===== src/rtl/snoop_bus_arbiter_if.sv =====
// Snooping-bus interface shared by the arbiter, the caches and main memory.
// The master modport is the arbiter's view. The slave modport is the
// caches/memory view.
// SNOOP_ARB_TIMEOUT_EN adds the error timeout pulse.
interface snoop_bus_if #(
  parameter int N      = 4,
  parameter int ADDR_W = 8
);
  logic [N-1:0]        req;
  logic [2*N-1:0]      reqCmd;
  logic [N*ADDR_W-1:0] reqAddr;
  logic [N-1:0]        ownerModified;
  logic                memAck;
  logic [N-1:0]        grant;
  logic [N-1:0]        done;
  logic                snoopValid;
  logic [1:0]          snoopCmd;
  logic [ADDR_W-1:0]   snoopAddr;
  logic [N-1:0]        fetch;
  logic [N-1:0]        invalidate;
  logic                memReq;
  logic                memWrite;
  logic [ADDR_W-1:0]   memAddr;
`ifdef SNOOP_ARB_TIMEOUT_EN
  logic                error;

  modport master (
    input  req, reqCmd, reqAddr, ownerModified, memAck,
    output grant, done, snoopValid, snoopCmd, snoopAddr, fetch, invalidate,
           memReq, memWrite, memAddr, error
  );
  modport slave (
    output req, reqCmd, reqAddr, ownerModified, memAck,
    input  grant, done, snoopValid, snoopCmd, snoopAddr, fetch, invalidate,
           memReq, memWrite, memAddr, error
  );
`else
  modport master (
    input  req, reqCmd, reqAddr, ownerModified, memAck,
    output grant, done, snoopValid, snoopCmd, snoopAddr, fetch, invalidate,
           memReq, memWrite, memAddr
  );
  modport slave (
    output req, reqCmd, reqAddr, ownerModified, memAck,
    input  grant, done, snoopValid, snoopCmd, snoopAddr, fetch, invalidate,
           memReq, memWrite, memAddr
  );
`endif
endinterface


===== src/rtl/snoop_bus_arbiter.sv =====
// Round-robin arbiter for a snooping MSI bus.
// A bus transaction runs through these states:
// IDLE -> SNOOP -> [WBACK] -> [FILL] -> DONE.
// Optional feature: SNOOP_ARB_TIMEOUT_EN adds an 8-bit memory watchdog.
// When the watchdog fires, the transaction is forced to DONE and error is pulsed.
module snoop_bus_arbiter #(
  parameter int N      = 4,
  parameter int ADDR_W = 8
) (
  input  logic          clock_i,
  input  logic          reset_i,
  snoop_bus_if.master   bus
);
  localparam int IDX_W = (N > 1) ? $clog2(N) : 1;

  typedef enum logic [2:0] {
    ST_IDLE, ST_SNOOP, ST_WBACK, ST_FILL, ST_DONE
  } state_t;

  state_t              state_q, state_d;
  logic [IDX_W-1:0]    winner_q, winner_d;
  logic [IDX_W-1:0]    last_q, last_d;
  logic [1:0]          cmd_q, cmd_d;
  logic [ADDR_W-1:0]   addr_q, addr_d;

  logic [N-1:0]        valid;
  logic [N-1:0]        winner_oh;
  logic [N-1:0]        fetch_w;
  logic                pick_found;
  logic [IDX_W-1:0]    pick_idx;
  logic [IDX_W-1:0]    cand;
  logic                fetch_cmd;
  logic                inval_cmd;

`ifdef SNOOP_ARB_TIMEOUT_EN
  logic [7:0]          wd_q, wd_d;
  logic                tmo_q, tmo_d;
`endif

  // A request only counts when it carries a real command.
  // The winner index is also decoded to a one-hot vector.
  generate
    for (genvar gi = 0; gi < N; gi++) begin : g_lane
      assign valid[gi]     = bus.req[gi] & (bus.reqCmd[2*gi+1 -: 2] != 2'b00);
      assign winner_oh[gi] = (winner_q == IDX_W'(gi));
    end
  endgenerate

  // Round-robin search upward from the cache after lastGrant, wrapping modulo N.
  always_comb begin
    pick_found = 1'b0;
    pick_idx   = last_q;
    cand       = last_q;
    for (int k = 1; k <= N; k++) begin
      cand = IDX_W'((int'(last_q) + k) % N);
      if (!pick_found && valid[cand]) begin
        pick_found = 1'b1;
        pick_idx   = cand;
      end
    end
  end

  // Snoop strobes: fetch a Modified line away from a non-requester on read/write miss.
  // Invalidate sharers on write miss or upgrade.
  assign fetch_cmd = (cmd_q == 2'b01) || (cmd_q == 2'b10);
  assign inval_cmd = (cmd_q == 2'b10) || (cmd_q == 2'b11);
  assign fetch_w   = (state_q == ST_SNOOP && fetch_cmd) ? (bus.ownerModified & ~winner_oh) : '0;

  assign bus.grant      = (state_q != ST_IDLE) ? winner_oh : '0;
  assign bus.done       = (state_q == ST_DONE) ? winner_oh : '0;
  assign bus.snoopValid = (state_q == ST_SNOOP);
  assign bus.snoopCmd   = cmd_q;
  assign bus.snoopAddr  = addr_q;
  assign bus.fetch      = fetch_w;
  assign bus.invalidate = (state_q == ST_SNOOP && inval_cmd) ? ~winner_oh : '0;
  assign bus.memReq     = (state_q == ST_WBACK) || (state_q == ST_FILL);
  assign bus.memWrite   = (state_q == ST_WBACK);
  assign bus.memAddr    = addr_q;
`ifdef SNOOP_ARB_TIMEOUT_EN
  assign bus.error      = (state_q == ST_DONE) & tmo_q;
`endif

  // Next-state logic: transaction sequencing and winner latching.
  always_comb begin
    state_d  = state_q;
    winner_d = winner_q;
    last_d   = last_q;
    cmd_d    = cmd_q;
    addr_d   = addr_q;
`ifdef SNOOP_ARB_TIMEOUT_EN
    wd_d     = 8'd0;
    tmo_d    = 1'b0;
`endif
    case (state_q)
      ST_IDLE: begin
        if (pick_found) begin
          winner_d = pick_idx;
          cmd_d    = bus.reqCmd[{pick_idx, 1'b0} +: 2];
          addr_d   = bus.reqAddr[pick_idx*ADDR_W +: ADDR_W];
          state_d  = ST_SNOOP;
        end
      end
      ST_SNOOP: begin
        if (|fetch_w)              state_d = ST_WBACK;
        else if (cmd_q == 2'b11)   state_d = ST_DONE;
        else                       state_d = ST_FILL;
      end
      ST_WBACK, ST_FILL: begin
        if (bus.memAck) begin
          state_d = (state_q == ST_WBACK) ? ST_FILL : ST_DONE;
        end
`ifdef SNOOP_ARB_TIMEOUT_EN
        else if (wd_q == 8'd254) begin
          state_d = ST_DONE;
          tmo_d   = 1'b1;
        end else begin
          wd_d = wd_q + 8'd1;
        end
`endif
      end
      ST_DONE: begin
        last_d  = winner_q;
        state_d = ST_IDLE;
      end
      default: state_d = ST_IDLE;
    endcase
  end

  // State and latch registers with synchronous reset.
  // After reset, cache 0 has first priority.
  always_ff @(posedge clock_i) begin
    if (reset_i) begin
      state_q  <= ST_IDLE;
      winner_q <= '0;
      last_q   <= IDX_W'(N - 1);
      cmd_q    <= 2'b00;
      addr_q   <= '0;
`ifdef SNOOP_ARB_TIMEOUT_EN
      wd_q     <= 8'd0;
      tmo_q    <= 1'b0;
`endif
    end else begin
      state_q  <= state_d;
      winner_q <= winner_d;
      last_q   <= last_d;
      cmd_q    <= cmd_d;
      addr_q   <= addr_d;
`ifdef SNOOP_ARB_TIMEOUT_EN
      wd_q     <= wd_d;
      tmo_q    <= tmo_d;
`endif
    end
  end
endmodule


===== src/flat_wrapper.sv =====
// flat-port wrapper written by rule: the top's interface ports become plain ports
module snoop_bus_arbiter_flat 
#(
  parameter int N      = 4,
  parameter int ADDR_W = 8
)
  (clock_i, reset_i, bus_req, bus_reqCmd, bus_reqAddr, bus_ownerModified, bus_memAck, bus_grant, bus_done, bus_snoopValid, bus_snoopCmd, bus_snoopAddr, bus_fetch, bus_invalidate, bus_memReq, bus_memWrite, bus_memAddr);
  snoop_bus_if #(.N(N), .ADDR_W(ADDR_W)) bus_i ();
  input  logic clock_i;
  input  logic reset_i;
  input wire logic [$bits(bus_i.req)-1:0] bus_req;
  input wire logic [$bits(bus_i.reqCmd)-1:0] bus_reqCmd;
  input wire logic [$bits(bus_i.reqAddr)-1:0] bus_reqAddr;
  input wire logic [$bits(bus_i.ownerModified)-1:0] bus_ownerModified;
  input wire logic [$bits(bus_i.memAck)-1:0] bus_memAck;
  output wire logic [$bits(bus_i.grant)-1:0] bus_grant;
  output wire logic [$bits(bus_i.done)-1:0] bus_done;
  output wire logic [$bits(bus_i.snoopValid)-1:0] bus_snoopValid;
  output wire logic [$bits(bus_i.snoopCmd)-1:0] bus_snoopCmd;
  output wire logic [$bits(bus_i.snoopAddr)-1:0] bus_snoopAddr;
  output wire logic [$bits(bus_i.fetch)-1:0] bus_fetch;
  output wire logic [$bits(bus_i.invalidate)-1:0] bus_invalidate;
  output wire logic [$bits(bus_i.memReq)-1:0] bus_memReq;
  output wire logic [$bits(bus_i.memWrite)-1:0] bus_memWrite;
  output wire logic [$bits(bus_i.memAddr)-1:0] bus_memAddr;
  assign bus_i.req = bus_req;
  assign bus_i.reqCmd = bus_reqCmd;
  assign bus_i.reqAddr = bus_reqAddr;
  assign bus_i.ownerModified = bus_ownerModified;
  assign bus_i.memAck = bus_memAck;
  assign bus_grant = bus_i.grant;
  assign bus_done = bus_i.done;
  assign bus_snoopValid = bus_i.snoopValid;
  assign bus_snoopCmd = bus_i.snoopCmd;
  assign bus_snoopAddr = bus_i.snoopAddr;
  assign bus_fetch = bus_i.fetch;
  assign bus_invalidate = bus_i.invalidate;
  assign bus_memReq = bus_i.memReq;
  assign bus_memWrite = bus_i.memWrite;
  assign bus_memAddr = bus_i.memAddr;
  snoop_bus_arbiter #(.N(N), .ADDR_W(ADDR_W)) u_core (.clock_i(clock_i), .reset_i(reset_i), .bus(bus_i));
endmodule

===== config.mk =====
export PLATFORM = asap7
export DESIGN_NAME = snoop_bus_arbiter_flat
export DESIGN_NICKNAME = d
export VERILOG_FILES = /design/src/rtl/snoop_bus_arbiter_if.sv /design/src/rtl/snoop_bus_arbiter.sv /design/src/flat_wrapper.sv
export SDC_FILE = /design/constraint.sdc
export NUM_CORES = 1
export LEC_CHECK = 0
export ABC_AREA = 1
export BUFFER_PORTS_ARGS = -buffer_cell BUFx4_ASAP7_75t_R
export CELL_PAD_IN_SITES_DETAIL_PLACEMENT = 2
export CELL_PAD_IN_SITES_GLOBAL_PLACEMENT = 2
export CORE_MARGIN = 2
export CORE_UTILIZATION = 29
export CORNER = WC
export CTS_BUF_LIST = BUFx4_ASAP7_75t_R BUFx8_ASAP7_75t_R
export CTS_CLUSTER_DIAMETER = 30
export DETAILED_ROUTE_END_ITERATION = 10
export GPL_TIMING_DRIVEN = 0
export PLACE_DENSITY_LB_ADDON = 0.1
export SLEW_MARGIN = 25
export SYNTH_ARGS = -nofsm -noshare
export SYNTH_HDL_FRONTEND = slang
export SYNTH_SLANG_ARGS = --single-unit

===== constraint.sdc =====
# times in ps, capacitances in fF
create_clock -name clock_i -period 610 [get_ports clock_i]
set_clock_uncertainty 20 [all_clocks]
set_input_delay 61 -clock clock_i [delete_from_list [all_inputs] [get_ports clock_i]]
set_output_delay 61 -clock clock_i [all_outputs]
set_load 0.5 [all_outputs]

# Yosys cells after proc, flatten, opt, wreduce, memory -nomap -nowiden
# Cells that the tools add are included.
# totals
register_bits	17
elab_cells	81
# op_classes
addsub	4
n_lt_le_gt_ge	4
n_eq_ne	12
shifts	2
mux	26
bitwise	6
n_reduce_logical	22
# ops
cell	count
variable part select 32 x 6 -> 8 bit	1
two-way mux 4 bit	4
two-way mux 3 bit	5
< comparator 2 x 3 -> 1 bit, second input constant	4
case mux 3 bit (3 select lines)	1
binary-select mux 1 bit (select 2 bit)	4
== test 2 bit, second input constant	4
two-way mux 1 bit	8
two-way mux 2 bit	4
nonzero test 2 bit	4
variable part select 8 x 4 -> 2 bit	1
== test 3 x 2 -> 1 bit, second input constant	2
logical AND 1 bit	5
adder 2 x 1 -> 2 bit, second input constant	2
adder 2 bit, second input constant	2
AND 1 bit	4
AND 4 bit	1
== test 2 x 1 -> 1 bit, second input constant	2
inverter 4 bit	1
AND reduction 2 bit	2
OR reduction 4 bit	1
== test 3 x 1 -> 1 bit, second input constant	1
== test 3 bit, second input constant	1
zero test 1 bit	3
other kinds (7)	9

# Logic depth before layout (Yosys ltp)
# Gate-level depths: netlist of the first run.
# logic_depth
word_depth	16
ltp_mapped	14

# Worst setup path before layout of the first run
# No wires, ideal clock.
# synth_path
path_kind	flip-flop to flip-flop
from	reg u_core.last_q[0]
to	reg u_core.addr_q[5] (netlist: u_core.bus.memAddr[5])
setup_time_ps	29.7
t_arrival_ps	452.8
t_required_ps	560.3
path_slack_ps	107.5
path_stages_with_launch	14
n_path_buf	2
synth_period_minus_slack_ps	502.5
path_cell_list	DFFHQNx1 BUFx12f XOR2x1 INVx2 OAI21x1 NAND2x2 INVx2 OAI21x1 NAND2x2 INVx4 BUFx12f NAND2x1 AND3x2 NOR2x2
# synth_via
elab_chain_cells	14
elab_cells_between_ends	28
# synth_lines
item	line_no	text
from (decl)	snoop_bus_arbiter.sv:22	logic [IDX_W-1:0] last_q, last_d;
from (signal assigned)	snoop_bus_arbiter.sv:135	last_q <= IDX_W'(N - 1);
from (signal assigned)	snoop_bus_arbiter.sv:145	last_q <= last_d;
adder 2 x 1 -> 2 bit	snoop_bus_arbiter.sv:55	cand = IDX_W'((int'(last_q) + k) % N);
binary-select mux 1 bit (select 2 bit)	snoop_bus_arbiter.sv:56	if (!pick_found && valid[cand]) begin
two-way mux 1 bit (not written as such)	snoop_bus_arbiter.sv:56	
two-way mux 1 bit	snoop_bus_arbiter.sv:56	
zero test 1 bit	snoop_bus_arbiter.sv:56	
logical AND 1 bit	snoop_bus_arbiter.sv:56	
two-way mux 1 bit	snoop_bus_arbiter.sv:56	
zero test 1 bit	snoop_bus_arbiter.sv:56	
logical AND 1 bit	snoop_bus_arbiter.sv:56	
two-way mux 1 bit	snoop_bus_arbiter.sv:56	
zero test 1 bit	snoop_bus_arbiter.sv:56	
logical AND 1 bit	snoop_bus_arbiter.sv:56	
two-way mux 2 bit or two-way mux 1 bit (tied branches)	snoop_bus_arbiter.sv:56	
variable part select 32 x 6 -> 8 bit or AND reduction 2 bit (tied branches)	-	
to (signal assigned)	snoop_bus_arbiter.sv:147	addr_q <= addr_d;
to (decl)	snoop_bus_arbiter.sv:24	logic [ADDR_W-1:0] addr_q, addr_d;
# Several ways; a longest one is shown, not always the timed one. The select of a mux whose other input is x is not followed.
# A chain may end at the register's enable or synchronous reset.

# Worst setup path in the final report of the first run
# layout_path
from	reg u_core.last_q[0]
to	reg u_core.addr_q[6] (netlist: u_core.bus.memAddr[6])
# The elaborated chain is that of the path after synthesis.

==> flow_summary.ini, run 1 <==
[routing]
ant_nets = 0
drc = 0
dr.pass1.iters = 2
drt_iter0_markers = 42
via_per_inst = 5.612
vias = 2374
wl_microns = 840
wl_per_cell_microns = 1.986

[yosys]
yosys_register_bits = 17
ys.flop_type = DFFHQNx1
async_reset_ff_frac = 0
synth.distinct_cells = 27
netlist_top_cells_area = DFFHQNx1 18%, OAI21x1 16%, NOR2x1 8.7%
synth_cells = 261
synthesis.nets = 312
syn_area_per_cell_sq_um = 0.1080
synth_commonest_cells = 40 x INVx1, 38 x OAI21x1, 28 x NOR2x1
syn_area_sq_um = 28.18
yosysWarnings = 1
synth_top_area_share = 0.1759
ys_seq_area_frac = 0.1759
synthMostInstantiatedCell = INVx1
yosysTopAreaCell = DFFHQNx1

[worst_setup_path]
slowest_stage = DFFHQNx1
crit_path_frequent_cell = OAI21x1
critPathTopFamily = buffers and inverters
timing.rr.start = u_core.last_q[0]
worstPathMaxFanout = 10
end_kind = flip-flop
worstSetupPathType = flip-flop to flip-flop
cp-start-kind = flip-flop
critical_path_required_ps = 647
cp.arrival_ps = 568
path_cells = BUFx12f, INVx6, OAI21x1, INVx1, OAI21x1, NAND2x2, INVx2, OAI21x1, NAND2x2, INVx4, BUFx12f, NAND2x1, AND3x2, NOR2x2
slowest_delay_ps = 94
crit_start = u_core.last_q[0]
timing.critical_path.buf_inv = 6

[finish]
seqCellArea_sq_um = 4.957
diodes = 0
multi_input_area_sq_um = 19.19
final_util = 0.4284
nFillCells = 672
final_layout_size_suffix_gt1_frac = 0.4306
layout.nets = 405
syn_to_final_growth_pct = 40.40

[global_routing]
grt_pass1_vias = 2596
track_usage = 0.05383
gr-total-overflow = 0
grt_first_pass_wirelength_microns = 1338
grt_max_degree = 12

[cts]
clkSinkCount = 17
worstSkewPairLatency_ps = 75
htreeDepth = 1
path_clk_slew_ps = 36
cts-root-buf = BUFx4
post-cts-setup-buffers = 0
cts_made_buffers = 3
cts_tree = built
cts_buffer_depth = 2

[run_status]
status = completed

[timing]
period_needed_ps = 530.9
slew_viol_final = 0
final.period_utilization = 0.8703
setup_viol = 0
rsz0062_at_grt = no
fmax_mhz = 1884
timing.final.hold_violations = 0
tightest_slew_ps = 93.38
finalSetupTns_ps = 0
max-slew-margin-rel = 0.7082

[min_path]
hold_path.class = input port to flip-flop
worstHoldStart = reset_i

[pwr]
powerDensity_mw_per_mm2 = 6961
irDropWorstVdd_uv = 2178
leakagePower_nw = 526.8
fin_total_pwr_mw = 0.2755

[placed_design]
hpwl_microns = 762.7
gp_congestion = 0.5317
io_buffer_count = 87

[die]
pin_count = 88
die_x_microns = 13.86
fp.dieH_microns = 13.86
start_util = 0.3051
rows = 35
die_area_sq_um = 192.0
core_area_sq_um = 92.36

[job]
cap_violations = 0
worst min-delay path, delay by kind of cell:
family	cells	cell delay [ps]
buffers and inverters	2	56
AO/OA/AOI/OAI	1	17
path summary, 6_finish.rpt:
path | cells past startpoint | to | slack (ps)
setup / recovery | 14 | u_core.bus.memAddr[6] | 79
hold / removal | 3 | u_core.state_q[1] | 15
setup reg to reg | 14 | u_core.bus.memAddr[6] | 79
hold reg to reg | 2 | u_core.bus.memAddr[4] | 82
per-stage QoR:
stage	setup WS [ps]	cells	cell area [sq um]	hold slack, ps
3_3_place_gp	77.73	418	39.10	79.23
3_5_place_dp	72.76	418	39.10	79.86
6_report	79.12	423	39.57	14.79
5_1_grt	49.97	423	39.57	16.23
2_1_floorplan	107.5	261	28.18	34.79
4_1_cts	74.46	423	39.57	15.67
what timing repair did:
action | CTS | global route
hold buffers | 1 | 0
resized for setup | 0 | 0
endpoints found under the hold margin | 1 | 0
cells in the final DEF, fill, tap and decap left out, drive strengths merged, types with 7 or more instances in the layout:
master	n
NAND2	29
OAI21	38
INV	47
AO21	7
DFFHQN	17
NAND3	12
BUF	109
NOR2	31
AND3	21
OA21	12
AOI21	11
AND2	12
cells by family after synthesis:
family,count (synthesis),share of synthesized area
XOR/XNOR,1,0.006208
flip-flops,17,0.1759
AND/OR/NAND/NOR,109,0.3932
buffers and inverters,64,0.1433
AO/OA/AOI/OAI,70,0.2814
sequential cells by signal, summed over array words and instances (netlist names):
signal	flops
u_core.bus.memAddr	8
u_core.bus.snoopCmd	2
u_core.last_q	2
u_core.state_q	3
u_core.winner_q	2
cell type report:
cell class / count / area share
Multi-Input combinational cell: 180 / 0.4849
Clock inverter: 1 / 0.002211
Tap cell: 70 / 0.05158
Inverter: 46 / 0.05527
Sequential cell: 17 / 0.1253
Timing Repair Buffer: 88 / 0.2262
Buffer: 18 / 0.04679
Clock buffer: 3 / 0.007738
routing by layer:
layer	GRT usage	routed length, microns
M7	0	0
M6	0	0
M5	0.02410	53
M4	0.03046	98
M3	0.1044	377
M2	0.1051	310
power breakdown:
part           switching, mW  internal (mW)
clock                0.00934        0.00761
sequential           0.00781         0.0480
combinational          0.103         0.0994
total                  0.120          0.155
Power figures use the tool's default switching activity.
==> run 2: changes to the inputs <==
==> constraint.sdc (replaced) <==
# times in ps, capacitances in fF
create_clock -name clock_i -period 540 [get_ports clock_i]
set_clock_uncertainty 20 [all_clocks]
set_input_delay 108 -clock clock_i [delete_from_list [all_inputs] [get_ports clock_i]]
set_output_delay 108 -clock clock_i [all_outputs]
set_load 0.5 [all_outputs]
==> run 2 against run 1 <==
Against the previous run:
- sequential share of layout area shrank 0.37 points
- core utilization grew 1.3 points
- clock power grew 12%
- routed wire length grew 1.8%
- via count grew 1.8%
- cell area grew 3.0%
- power grew 17%
==> flow_summary.ini, run 2 (synthesized netlist as in run 1, its figures left out) <==
[pwr]
leakagePower_nw = 550.7
fin_total_pwr_mw = 0.3226
powerDensity_mw_per_mm2 = 7913
irDropWorstVdd_uv = 2605

[global_routing]
grt_pass1_vias = 2590
gr-total-overflow = 0
grt_max_degree = 12
track_usage = 0.05376
grt_first_pass_wirelength_microns = 1336

[run_status]
status = completed

[routing]
wl_m2_microns = 319
vias = 2416
ant_nets = 0
dr.pass1.iters = 2
drt_iter0_markers = 42
wl_microns = 855
wl_per_cell_microns = 1.957
via_per_inst = 5.529
drc = 0
routed-wl-m4_microns = 98
dr_wl_m3_microns = 382

[cts]
cts-root-buf = BUFx4
clkSinkCount = 17
hold_buffers = 0
htreeDepth = 1
worstSkewPairLatency_ps = 75
cts_made_buffers = 3
cts_tree = built
path_clk_slew_ps = 35
cts_buffer_depth = 2

[timing]
slew_viol_final = 0
final.period_utilization = 0.9566
fmax_mhz = 1936
period_needed_ps = 516.5
tightest_slew_ps = 94.40
max-slew-margin-rel = 0.7050
rsz0062_at_grt = yes
setup_viol = 0
whs_ps = 39.97
timing.final.hold_violations = 0

[placed_design]
hpwl_microns = 762.7
io_buffer_count = 87
dpl.cell_count = 418
gp_congestion = 0.5317

[worst_setup_path]
r2r_slack_ps = 23
crit_start = u_core.last_q[0]
r2r_end = u_core.bus.snoopCmd[0]
cp-start-kind = flip-flop
timing.rr.start = u_core.last_q[0]
worstSetupPathType = flip-flop to flip-flop
end_kind = flip-flop
crit_end = u_core.bus.snoopCmd[0]
reg2reg_depth = 13
worstPathMaxFanout = 10
critical_path_required_ps = 593
cp.arrival_ps = 569

[die]
start_util = 0.3051
die_area_sq_um = 192.0
core_area_sq_um = 92.36
pin_count = 88
fp.dieH_microns = 13.86
rows = 35
die_x_microns = 13.86

[finish]
layout_commonest_cell = BUFx4
syn_to_final_growth_pct = 44.65
diodes = 0
seqCellArea_sq_um = 4.957
layout.nets = 419
final_layout_size_suffix_gt1_frac = 0.4550
layout_common_cells = 90 x BUFx4, 39 x INVx1, 38 x OAI21x1, 28 x NOR2x1, 25 x BUFx2
largest_reg_flops = 8
nFillCells = 680
fin_cells = 437
multi_input_area_sq_um = 19.19

[min_path]
hold_path.class = input port to flip-flop

[job]
cap_violations = 0
-- run 2: layout make-up --
class / instances / area share
multi-input combinational: 180 / 0.4707
timing repair buffer: 102 / 0.2482
sequential: 17 / 0.1216
inverter: 46 / 0.05401
tap: 70 / 0.05007
buffer: 18 / 0.04578
clock buffer: 3 / 0.007511
clock inverter: 1 / 0.002146
-- run 2: per-stage QoR --
stage / instance area (sq um) / worst slack (ps) / util / setup TNS [ps]
after floorplan: 28.18 / 37.54 / - / 0
after global placement: 39.10 / -22.41 / 0.4234 / -169.8
after detailed placement: 39.10 / -24.91 / 0.4234 / -196.9
after CTS: 39.50 / 4.456 / 0.4276 / 0
after global routing: 40.77 / -3.719 / 0.4414 / -5.507
final: 40.77 / 23.45 / 0.4414 / 0
-- run 2: worst min path at each step --
| stage | end | cells past startpoint | slack [ps] | from |
|---|---|---|---|---|
| finish | u_core.state_q[1] | 2 | 40 | reset_i |
| global route | u_core.state_q[1] | 2 | 40 | reset_i |
| CTS | u_core.state_q[1] | 2 | 40 | reset_i |
| detailed placement | u_core.bus.memAddr[4] | 2 | 82 | u_core.bus.memAddr[4] |
| global placement | u_core.bus.memAddr[4] | 2 | 83 | u_core.bus.memAddr[4] |
| floorplan | u_core.bus.memAddr[4] | 2 | 75 | u_core.bus.memAddr[4] |
-- run 2: power by group --
group | switching, mW | internal (mW) | leakage (nW)
Combinational | 0.121 | 0.121 | 495
Sequential | 0.00722 | 0.0542 | 48.9
Clock | 0.0104 | 0.00860 | 6.36
Total | 0.138 | 0.184 | 551
-- run 2: repair_timing --
action                     CTS  global route
setup endpoints to repair    0            15
gates resized for setup      0             4
setup buffers                0            15
-- run 2: worst max-delay path, stage by stage (launching register included) --
cell	delay, ps
DFFHQNx1	84
BUFx12	49
INVx6	21
OAI21x1	25
NAND2x1	29
NAND2x2	29
INVx2	22
NOR2x1	22
OAI21x1	45
NAND2x2	33
BUFx6f	42
NAND2x1	20
AND3x1	46
NOR2x1	22
-- run 2: layer usage --
layer	track usage	share of wire
M4	0.03046	0.11
M5	0.02410	0.064
M3	0.1041	0.45
M6	0	0
M7	0	0
M2	0.1051	0.37
==> run 3: changes to the inputs <==
CTS_BUF_LIST = not set   (was BUFx4_ASAP7_75t_R BUFx8_ASAP7_75t_R)
CTS_CLUSTER_SIZE = 28   (was not set)
SKIP_CTS_REPAIR_TIMING = 1   (was not set)
==> run 3 against run 2 <==
Against the previous run:
- non-clock buffer count stayed put
- hold slack got worse by 2.0 ps
- cell area up 0.64%
- fmax up 0.41%
- die area stayed put
- core utilization up 0.28 points
- critical path type unchanged
- combinational power barely moved
- final cell count did not move
==> flow_summary.ini, run 3 (synthesized netlist as in run 1, its figures left out) <==
[run_status]
status = completed

[min_path]
whs_endpoint = u_core.state_q[1]
worstHoldStart = reset_i
whs_path_depth = 2
hold_path.class = input port to flip-flop

[worst_setup_path]
reg2reg_depth = 14
crit_start = u_core.last_q[0]
slowest_stage = DFFHQNx1
r2r_slack_ps = 26
crit_path_frequent_cell = NAND2x2
timing.rr.start = u_core.last_q[0]
path_cells = BUFx12, INVx11, OAI21x1, NAND2x2, NAND2x2, INVx2, NOR2x1, OAI21x1, NAND2x2, INVx4, BUFx12f, NAND2x1, AND3x2, NOR2x2
worstPathMaxFanout = 10
r2r_end = u_core.bus.memAddr[6]
worstSetupPathType = flip-flop to flip-flop
cp.arrival_ps = 546
end_kind = flip-flop
cp-start-kind = flip-flop
slowest_delay_ps = 89
critical_path_required_ps = 572

[die]
pin_count = 88
die_x_microns = 13.86
die_area_sq_um = 192.0
fp.dieH_microns = 13.86
rows = 35
start_util = 0.3051
core_area_sq_um = 92.36

[timing]
finalSetupTns_ps = 0
slew_viol_final = 0
timing.final.hold_violations = 0
max-slew-margin-rel = 0.7062
final.period_utilization = 0.9527
setup_viol = 0
period_needed_ps = 514.4
fin_ws_ps = 25.56
tightest_slew_ps = 94.02
fmax_mhz = 1944

[finish]
fin_cells = 437
layout_common_cells = 87 x BUFx4, 39 x INVx1, 38 x OAI21x1, 28 x BUFx2, 28 x NOR2x1
layout_commonest_cell = BUFx4
syn_to_final_growth_pct = 45.58
layout.nets = 419
final_layout_size_suffix_gt1_frac = 0.4550
diodes = 0
largest_reg_flops = 8

[job]
cap_violations = 0

[routing]
vias = 2433
via_per_inst = 5.568
ant_nets = 0
dr.pass1.iters = 2
wl_per_cell_microns = 1.961
drt_iter0_markers = 31
wl_microns = 857
drc = 0

[placed_design]
pre_cts_slack_ps = -24.91
dpl.cell_count = 418
gp_congestion = 0.5317
hpwl_microns = 762.7
io_buffer_count = 87

[global_routing]
grt_first_pass_wirelength_microns = 1336
track_usage = 0.05372
grt_max_degree = 12
gr-total-overflow = 0
grt_pass1_vias = 2588

[cts]
path_clk_slew_ps = 58
clkSinkCount = 17
worstSkewPairLatency_ps = 71
cts-root-buf = BUFx2
htreeDepth = 1
cts_tree = built
cts_buffer_depth = 2
cts_made_buffers = 3

[pwr]
leakagePower_nw = 553.9
irDropWorstVdd_uv = 2556
powerDensity_mw_per_mm2 = 8112
run 3: cell count changes in the layout (fill, tap and decap cells not counted), sizes merged:
cell and delta:
BUF +1, INV -1
run 3: report_power, final:
group          internal, mW  switching [mW]  leakage (nW)
registers            0.0541         0.00725          48.9
clock network        0.0190          0.0106          12.7
logic                 0.121           0.121           492
run 3: per-stage QoR:
stage / area (sq um) / hold WS (ps) / total power, mW / utilization
2_1_floorplan: 28.18 / 74.94 / 0.2243 / -
3_3_place_gp: 39.10 / 83.28 / 0.2964 / 0.4234
3_5_place_dp: 39.10 / 82.41 / 0.2986 / 0.4234
4_1_cts: 39.76 / 37.74 / 0.3277 / 0.4305
5_1_grt: 41.03 / 35.42 / 0.3515 / 0.4442
6_report: 41.03 / 37.93 / 0.3328 / 0.4442
run 3: layout make-up:
type                       count  area [sq um]
buffer                        18         1.837
clock buffer                   4        0.6561
fill                         676         51.34
inverter                      46         2.289
multi-input combinational    180         19.19
sequential                    17         4.957
tap                           70         2.041
timing repair buffer         102         10.06
run 3: critical path: cells and delay by family (launching register included):
family / cells / cell delay, ps
flops: 1 / 89
simple gates: 7 / 168
buf+inv: 5 / 143
compound gates: 2 / 71
run 3: layer usage:
metal / vias up / part of all wire / wire length (microns) / global-route usage
M4: 45 / 0.11 / 97 / 0.03107
M2: 1235 / 0.37 / 315 / 0.1048
M6: 0 / 0 / 0 / 0
M1: 1040 / - / - / -
M7: - / 0 / 0 / 0
M5: 2 / 0.063 / 54 / 0.02348
M3: 111 / 0.46 / 390 / 0.1043
run 3: worst max path at each step:
stage	endpoint	slack, ps	depth (start not counted)
6_report	u_core.bus.memAddr[6]	26	14
5_1_grt	u_core.bus.memAddr[6]	-1	14
4_1_cts	u_core.bus.memAddr[6]	-0.3	14
3_5_place_dp	u_core.bus.memAddr[6]	-25	14
3_3_place_gp	u_core.bus.memAddr[6]	-22	14
2_1_floorplan	u_core.bus.memAddr[5]	38	13
